**src/rtl/decode_pkg.sv**
```systemverilog
// Shared encodings for the handshaked decode stage: opcodes, functs, ALU codes,
// forward selects and the bundled control word.
package decode_pkg;

  localparam logic [5:0] OP_RTYPE = 6'b000000;
  localparam logic [5:0] OP_LW    = 6'b100011;
  localparam logic [5:0] OP_SW    = 6'b101011;
  localparam logic [5:0] OP_BEQ   = 6'b000100;
  localparam logic [5:0] OP_BNE   = 6'b000101;
  localparam logic [5:0] OP_ADDI  = 6'b001000;
  localparam logic [5:0] OP_J     = 6'b000010;

  localparam logic [5:0] FN_ADD = 6'b100000;
  localparam logic [5:0] FN_SUB = 6'b100010;
  localparam logic [5:0] FN_AND = 6'b100100;
  localparam logic [5:0] FN_OR  = 6'b100101;
  localparam logic [5:0] FN_SLT = 6'b101010;

  typedef enum logic [2:0] {
    ALU_AND = 3'b000,
    ALU_OR  = 3'b001,
    ALU_ADD = 3'b010,
    ALU_SUB = 3'b110,
    ALU_SLT = 3'b111
  } alu_ctrl_e;

  typedef enum logic [1:0] {
    FWD_RF     = 2'd0,
    FWD_MEM    = 2'd1,
    FWD_WB     = 2'd2,
    FWD_RF_ALT = 2'd3
  } fwd_sel_e;

  typedef struct packed {
    logic      reg_write;
    logic      mem_write;
    logic      mem_to_reg;
    logic      alu_src;
    logic      reg_dst;
    logic      branch;
    logic      jump;
    alu_ctrl_e alu_ctrl;
  } ctrl_t;

  localparam ctrl_t CTRL_NONE = '0;

endpackage

```
**src/rtl/reg_file_bypass.sv**
```systemverilog
// Register file with synchronous clear, reg 0 hard-wired to zero and a
// write-first bypass so a same-cycle WB write is visible to decode reads.
module reg_file_bypass #(
  parameter int WIDTH  = 32,
  parameter int REG_AW = 5
) (
  input  logic              clk,
  input  logic              rst,
  input  logic              we,
  input  logic [REG_AW-1:0] waddr,
  input  logic [WIDTH-1:0]  wdata,
  input  logic [REG_AW-1:0] raddr1,
  input  logic [REG_AW-1:0] raddr2,
  output logic [WIDTH-1:0]  rdata1,
  output logic [WIDTH-1:0]  rdata2
);

  localparam int DEPTH = 2 ** REG_AW;

  logic [WIDTH-1:0] mem [DEPTH];
  logic             wr_en;

  assign wr_en = we & (waddr != '0);

  always_ff @(posedge clk) begin
    if (rst) begin
      for (int i = 0; i < DEPTH; i++) mem[i] <= '0;
    end else if (wr_en) begin
      mem[waddr] <= wdata;
    end
  end

  // Reg 0 check comes first so a (suppressed) write to $0 never bypasses.
  assign rdata1 = (raddr1 == '0) ? '0 :
                  (wr_en && (waddr == raddr1)) ? wdata : mem[raddr1];
  assign rdata2 = (raddr2 == '0) ? '0 :
                  (wr_en && (waddr == raddr2)) ? wdata : mem[raddr2];

endmodule

```
**src/rtl/decode_stage_hs.sv**
```systemverilog
// MIPS decode stage with valid/ready IF/ID register, bypassed register file,
// main control, 3-way forwarding and early BEQ/BNE/J resolution.
module decode_stage_hs
  import decode_pkg::*;
#(
  parameter int WIDTH  = 32,
  parameter int REG_AW = 5
) (
  input  logic              DS_CLK,
  input  logic              DS_RST,
  input  logic [WIDTH-1:0]  DS_InstrF,
  input  logic [WIDTH-1:0]  DS_PCPLUS4F,
  input  logic              DS_ValidF,
  output logic              DS_ReadyD,
  output logic              DS_ValidD,
  input  logic              DS_ReadyE,
  input  logic              DS_StallD,
  input  logic [WIDTH-1:0]  DS_ALUOUTM,
  input  logic [WIDTH-1:0]  DS_ResultW,
  input  logic [REG_AW-1:0] DS_WriteRegW,
  input  logic              DS_RegWriteW,
  input  logic [1:0]        DS_ForwardAD,
  input  logic [1:0]        DS_ForwardBD,
  output logic [REG_AW-1:0] DS_RsD,
  output logic [REG_AW-1:0] DS_RtD,
  output logic [REG_AW-1:0] DS_RdD,
  output logic [WIDTH-1:0]  DS_R1,
  output logic [WIDTH-1:0]  DS_R2,
  output logic [WIDTH-1:0]  DS_SignImmD,
  output logic [WIDTH-1:0]  DS_PcBranchD,
  output logic [WIDTH-1:0]  DS_PcJumpD,
  output logic [1:0]        DS_PcSrc,
  output logic              DS_RegWriteD,
  output logic              DS_MemWriteD,
  output logic              DS_MemToRegD,
  output logic              DS_AluSrcD,
  output logic              DS_RegDstD,
  output logic              DS_BranchD,
  output logic              DS_JumpD,
  output logic [2:0]        DS_ALuControlD
);

  function automatic logic signed [WIDTH-1:0] sign_ext16(input logic [15:0] imm);
    return $signed({{(WIDTH-16){imm[15]}}, imm});
  endfunction

  function automatic logic [WIDTH-1:0] fwd_mux(input logic [1:0] sel,
                                               input logic [WIDTH-1:0] rf,
                                               input logic [WIDTH-1:0] mem,
                                               input logic [WIDTH-1:0] wb);
    case (sel)
      FWD_MEM: return mem;
      FWD_WB:  return wb;
      default: return rf;
    endcase
  endfunction

  logic [WIDTH-1:0]        instr_p1;
  logic [WIDTH-1:0]        pcplus4_p1;
  logic                    vld_p1;
  logic                    fire;
  logic                    accept;
  logic                    redirect;
  logic                    br_taken;
  logic [5:0]              op;
  logic [5:0]              funct;
  ctrl_t                   ctrl;
  ctrl_t                   ctrl_q;
  logic [WIDTH-1:0]        rf_rd1;
  logic [WIDTH-1:0]        rf_rd2;
  logic signed [WIDTH-1:0] sign_imm;
  logic                    unused_bits;

  assign fire      = vld_p1 & ~DS_StallD & DS_ReadyE;
  assign DS_ReadyD = ~vld_p1 | fire;
  assign accept    = DS_ValidF & DS_ReadyD;
  assign redirect  = |DS_PcSrc;

  // F -> D boundary: a redirect flushes whatever fetch is presenting.
  always_ff @(posedge DS_CLK) begin
    if (DS_RST) begin
      vld_p1     <= 1'b0;
      instr_p1   <= '0;
      pcplus4_p1 <= '0;
    end else if (redirect) begin
      vld_p1 <= 1'b0;
    end else if (accept) begin
      vld_p1     <= 1'b1;
      instr_p1   <= DS_InstrF;
      pcplus4_p1 <= DS_PCPLUS4F;
    end else if (fire) begin
      vld_p1 <= 1'b0;
    end
  end

  assign op     = instr_p1[31:26];
  assign funct  = instr_p1[5:0];
  assign DS_RsD = REG_AW'(instr_p1[25:21]);
  assign DS_RtD = REG_AW'(instr_p1[20:16]);
  assign DS_RdD = REG_AW'(instr_p1[15:11]);
  assign unused_bits = ^instr_p1;

  reg_file_bypass #(
    .WIDTH  (WIDTH),
    .REG_AW (REG_AW)
  ) u_rf (
    .clk    (DS_CLK),
    .rst    (DS_RST),
    .we     (DS_RegWriteW),
    .waddr  (DS_WriteRegW),
    .wdata  (DS_ResultW),
    .raddr1 (DS_RsD),
    .raddr2 (DS_RtD),
    .rdata1 (rf_rd1),
    .rdata2 (rf_rd2)
  );

  assign DS_R1 = fwd_mux(DS_ForwardAD, rf_rd1, DS_ALUOUTM, DS_ResultW);
  assign DS_R2 = fwd_mux(DS_ForwardBD, rf_rd2, DS_ALUOUTM, DS_ResultW);

  // Unsupported R-type functs decode like unknown opcodes, so sll $0 is a true nop.
  always_comb begin
    ctrl = CTRL_NONE;
    case (op)
      OP_RTYPE: begin
        ctrl.reg_write = 1'b1;
        ctrl.reg_dst   = 1'b1;
        case (funct)
          FN_ADD:  ctrl.alu_ctrl = ALU_ADD;
          FN_SUB:  ctrl.alu_ctrl = ALU_SUB;
          FN_AND:  ctrl.alu_ctrl = ALU_AND;
          FN_OR:   ctrl.alu_ctrl = ALU_OR;
          FN_SLT:  ctrl.alu_ctrl = ALU_SLT;
          default: ctrl = CTRL_NONE;
        endcase
      end
      OP_LW: begin
        ctrl.reg_write  = 1'b1;
        ctrl.mem_to_reg = 1'b1;
        ctrl.alu_src    = 1'b1;
        ctrl.alu_ctrl   = ALU_ADD;
      end
      OP_SW: begin
        ctrl.mem_write = 1'b1;
        ctrl.alu_src   = 1'b1;
        ctrl.alu_ctrl  = ALU_ADD;
      end
      OP_BEQ, OP_BNE: begin
        ctrl.branch   = 1'b1;
        ctrl.alu_ctrl = ALU_SUB;
      end
      OP_ADDI: begin
        ctrl.reg_write = 1'b1;
        ctrl.alu_src   = 1'b1;
        ctrl.alu_ctrl  = ALU_ADD;
      end
      OP_J: ctrl.jump = 1'b1;
      default: ctrl = CTRL_NONE;
    endcase
  end

  assign ctrl_q = vld_p1 ? ctrl : CTRL_NONE;

  assign DS_ValidD      = vld_p1;
  assign DS_RegWriteD   = ctrl_q.reg_write;
  assign DS_MemWriteD   = ctrl_q.mem_write;
  assign DS_MemToRegD   = ctrl_q.mem_to_reg;
  assign DS_AluSrcD     = ctrl_q.alu_src;
  assign DS_RegDstD     = ctrl_q.reg_dst;
  assign DS_BranchD     = ctrl_q.branch;
  assign DS_JumpD       = ctrl_q.jump;
  assign DS_ALuControlD = ctrl_q.alu_ctrl;

  assign sign_imm     = sign_ext16(instr_p1[15:0]);
  assign DS_SignImmD  = sign_imm;
  assign DS_PcBranchD = pcplus4_p1 + $unsigned(sign_imm <<< 2);
  assign DS_PcJumpD   = WIDTH'({pcplus4_p1[31:28], instr_p1[25:0], 2'b00});

  // Redirects only leave decode in the cycle the instruction actually moves on.
  assign br_taken = ((op == OP_BEQ) && (DS_R1 == DS_R2)) ||
                    ((op == OP_BNE) && (DS_R1 != DS_R2));
  assign DS_PcSrc = fire ? {ctrl.jump, br_taken} : 2'b00;

endmodule

```
**config.mk**
```make
export PLATFORM = ihp-sg13g2
export DESIGN_NAME = decode_stage_hs
export DESIGN_NICKNAME = d
export VERILOG_FILES = /design/src/rtl/decode_pkg.sv /design/src/rtl/reg_file_bypass.sv /design/src/rtl/decode_stage_hs.sv
export SDC_FILE = /design/constraint.sdc
export NUM_CORES = 2
export LEC_CHECK = 0
export BUFFER_PORTS_ARGS = -buffer_cell sg13g2_buf_2
export CORE_MARGIN = 20
export CORE_UTILIZATION = 42
export CTS_CLUSTER_DIAMETER = 80
export DETAILED_ROUTE_END_ITERATION = 7
export GPL_TIMING_DRIVEN = 0
export PLACE_DENSITY_LB_ADDON = 0.2
export SLEW_MARGIN = 10
export SYNTH_ARGS = -nofsm -noshare
export SYNTH_HDL_FRONTEND = slang
export SYNTH_SLANG_ARGS = --single-unit
```
**constraint.sdc**
```tcl
create_clock -name DS_CLK -period 5.2 [get_ports DS_CLK]
set_input_delay 0.26 -clock DS_CLK [delete_from_list [all_inputs] [get_ports DS_CLK]]
set_output_delay 0.26 -clock DS_CLK [all_outputs]
set_load 0.01 [all_outputs]
```
==> results by stage <==
Power:
- The cell-internal power is 18.33 mW.
- The net switching share of the total power is 20.96%.
- The maximum resistive drop on vdd is 0.009965 V.
- Sequential cells account for 48.7% of the total power.
- In this run the static leakage power is 9469 nW.
- The clock network accounts for 38.3% of the total power.
- The share of total power in combinational logic is 13.1%.
- The power spent charging and discharging nets is 4.862 mW.
- The total power per unit cell area is 157.7 nW/um^2.

Synthesis:
- The count of warnings emitted by yosys is 1.
- The main flop type after synthesis is dfrbpq_1.
- The number of different library cells in the post-synthesis netlist is 36.
- The sequential element share of the synthesized area is 43.38%.
- The average cell area after synthesis is 17.05 sq um.
- The area share of the largest cell type after synthesis is 43.38%.
- Of the total synthesized cell area, the portion taken by AND, OR, NAND and NOR gates is 19.40%.
- By area the synthesized netlist is led by dfrbpq_1 (43%), mux4_1 (14%), o21ai_1 (8.6%).
- By area, the combinational part of the netlist is dominated by simple AND/OR/NAND/NOR gates.
- Summing the areas of all xor and xnor instances in the mapped netlist gives 0.9997% of the synthesized area.
- The flip-flop and latch count after synthesis is 1,067.
- Summing the areas of all compound-gate instances in the mapped netlist gives 11.57% of the synthesized area.
- After technology mapping, the gate count stands at 7,068.
- The total standard cell area after synthesis is 120,500 sq um.
- Counting instances in the post-synthesis netlist gives the leading cell types as o21ai_1 (1,149), nand2_1 (1,111), dfrbpq_1 (1,067).
- Yosys instantiated no cell more often than o21ai_1.
- The post-synthesis cell type with the largest combined area is dfrbpq_1.
- The proportion of synthesized area in mux cells is 17.67%.

Clocking:
- The number of clock sinks is 1,067.
- The root buffer cell chosen for the clock tree is buf_16.
- The clock tree from TritonCTS is built.
- The CTS clock-pin slew for the worst setup and hold paths is 0.03 ns.
- In this run the deepest clock path goes through 4 buffers.
- The H-tree was split into 5 levels.
- TritonCTS created 191 clock buffers.
- The clock insertion delay at the later pin of the skew report is 0.50 ns.

Global route:
- The number of antenna violations at the first check in global routing is 8.
- The total overflow reported by the global router is 0.
- The via count of the first global-routing pass is 62,970.
- The maximum number of pins on one net before global-route repair is 17.
- Across every metal layer, demand over resource in global routing totals 20.91%.
- The first global-routing pass estimated 706.8 mm of wire.

STA:
- Counting I/O delays and the setup requirement, the final critical path takes 5.558 ns.
- The actual transition at the worst max-transition pin is 1.658 ns.
- The max-fanout violation count is 3.
- Setup repair after global routing left no endpoint under its margin.
- Headroom to the max-slew limit came out at 33.88%.
- Of the available clock period, the critical path in the final layout requires 106.9%.
- The number of max-slew violations in the final report came to 0.
- Based on the critical path, the design can be clocked at up to 0.1799 GHz.
- The count of endpoints failing setup in the final report is 70.
- The hold violation total from the final report is 0.
- The worst setup skew after layout is 0.05651 ns.
- The least setup slack across all paths after layout is -0.3578 ns.

Outcome:
- The run finished, with violations left.
- The final reports fail on design-rule violations, max-fanout violations, negative setup slack.

Setup path:
- The data arrival time of the critical path is 5.91 ns.
- The kind of launch point of the worst setup path is a flop.
- The kind of end point of the critical path is a flop.
- The critical path is of the flop to flop type.
- The data required time of the worst path is 5.55 ns.
- The top fanout value on the critical path is 8.
- The setup slack on the worst flop-to-flop path is -0.36 ns.

Floorplanning:
- The number of primary I/O pins is 332.
- The core box area is 285,300 sq um.
- The die covers 331,400 sq um.
- The number of well-tap cells placed is 0.
- Measured along the x axis, the die boundary spans 575.7 microns.
- The initial utilization of the core area, before any placement, comes to 42.25%.
- The vertical extent of the die is 575.7 microns.
- The standard-cell row count is 141.

Placement:
- Routability-driven placement finished with a final weighted congestion of 0.8128.
- Input and output buffers added on the ports amount to 287.
- The total half-perimeter wirelength after legalization and detailed placement is 463.7 mm.
- The worst slack at placement is -2.624 ns.
- The instance area after placement is 135,600 sq um.

Cells and area:
- Once layout is done, the placed cells without fillers occupy 147,100 sq um.
- The share of cells above drive strength 1 is 9.413%.
- The net count of the finished layout is 9,489.
- The count of filler cells inserted in the layout is 15,960.
- The area overhead of the layout relative to synthesis is 22.03%.
- In the final layout, the multi-input gates occupy 59,860 sq um.
- The register cell area after layout is 52,270 sq um.

Detailed routing:
- For this run, design rule violations remaining after detail routing come to 4.
- The routed layout has 71,840 vias.
- The count of TritonRoute iterations in the first routing pass is 8.
- The final layout contains routed wiring with a total length of 561.9 mm.
- The starting DRC count in detailed routing is 11,370.
- The final antenna-violating net count is 0.
- Dividing the detail-routed wire length by the instance count gives 59.84 microns.
- In the routed layout, each cell is associated on average with a via count of 7.651.

Hold path:
- The startpoint identified for the worst hold timing path is DS_ResultW[14].
- In this run the worst hold path is classified as input port to flop.

Run:
- The tool flagged a number of max-cap violations equal to 0.
==> cells in the final DEF, fill, tap and decap left out, types with 62 or more instances in the layout <==
cell type         n
a21oi_1          73
a221oi_1         81
a22oi_1         116
and2_1           62
buf_1          1216
buf_16          214
buf_2           468
buf_4           151
dfrbpq_1       1067
dlygate4sd3_1    66
inv_1            71
mux2_1          262
mux4_1          434
nand2_1        1109
nand2b_1       1047
nand3_1          82
nor2_1          155
nor2b_1         167
o21ai_1        1149
tiehi          1067
==> worst paths after layout <==
check / end / cells after the start
setup reg to reg: instr_p1[30]$_SDFFE_PP0P_ / 21
setup / recovery: instr_p1[30]$_SDFFE_PP0P_ / 21
hold / removal: u_rf.mem[4][14]$_SDFFCE_PN0P_ / 3
hold reg to reg: u_rf.mem[15][8]$_SDFFCE_PN0P_ / 2
==> layer usage <==
metal,track usage [%],wire (microns)
Metal4,10.04,108600
Metal3,32.81,228100
Metal5,1.178,23350
Metal2,41.13,201800
==> power by group through the flow <==
stage	clock (mW)	combinational, mW	sequential [mW]
after floorplan	0	1.52	11.4
after global placement	0	2.52	11.4
after detailed placement	0	2.78	11.4
after CTS	8.79	2.82	11.3
after global routing	9.10	2.98	11.3
final	8.87	3.03	11.3
==> area by class of cell <==
class | count | share of cell area (%)
diodes | 8 | 0.02961
plain buffers | 909 | 5.461
clock buffers | 212 | 6.480
clock inverters | 16 | 0.08883
inverters | 70 | 0.2628
multi-input cells | 5020 | 40.70
flip-flops and latches | 1067 | 35.54
tie cells | 1069 | 5.276
repair buffers | 1018 | 6.156
==> logic make-up (layout without fill, tap and decap cells) <==
| family | count (synthesis) | after routing |
|---|---|---|
| and+or+nand+nor | 2789 | 2789 |
| AOI/OAI and AO/OA | 1452 | 1452 |
| DFF | 1067 | 1067 |
| buffers and inverters | 979 | 2225 |
| muxes | 696 | 696 |
| xor gates and xnor gates | 83 | 83 |
| other | 2 | 1077 |
==> what timing repair did <==
| item | 4_1_cts | 5_1_grt |
|---|---|---|
| setup buffers | 10 | 8 |
| gates resized for setup | 158 | 23 |
| pin swaps | 18 | 14 |
| endpoints found under the hold margin | 75 | 0 |
| hold buffers | 66 | 0 |
| cloned | 0 | 0 |
| endpoints found under the setup margin | 95 | 43 |
==> registers in the layout, summed over array words and instances, names as in the netlist, named ones only <==
register / cells
DS_ValidD: 1
instr_p1: 32
pcplus4_p1: 32
u_rf.mem: 992
==> worst max-delay path, stage by stage, from the launching register on <==
cell and delay, ns:
dfrbpq_1 0.16, buf_2 0.15, buf_4 0.13, buf_2 0.16, buf_4 0.13, buf_1 0.46
nor2_1 0.86, a22oi_1 0.23, nand4_1 0.13, nand4_1 0.28, xor2_1 0.33, nor4_2 0.56
and4_2 0.32, buf_8 0.11, and4_1 0.19, a21oi_1 0.15, nor3_2 0.17, buf_8 0.12
buf_4 0.17, buf_16 0.11, buf_2 0.16, mux2_1 0.20
==> per-stage QoR <==
stage | hold slack, ns | power, mW | std cells | setup TNS [ns] | util [%]
2_1_floorplan | 0.2849 | 12.87 | 8135 | 0 | -
3_3_place_gp | 0.2974 | 13.90 | 8422 | 0 | 45.88
3_5_place_dp | 0.3033 | 14.15 | 9069 | -174.90 | 47.52
4_1_cts | 0.0004479 | 22.90 | 9373 | 0 | 51.48
5_1_grt | 0.0007599 | 23.37 | 9386 | 0 | 51.55
6_report | 0.07220 | 23.20 | 9389 | -16.91 | 51.56
(Power assumes the default switching activity.)
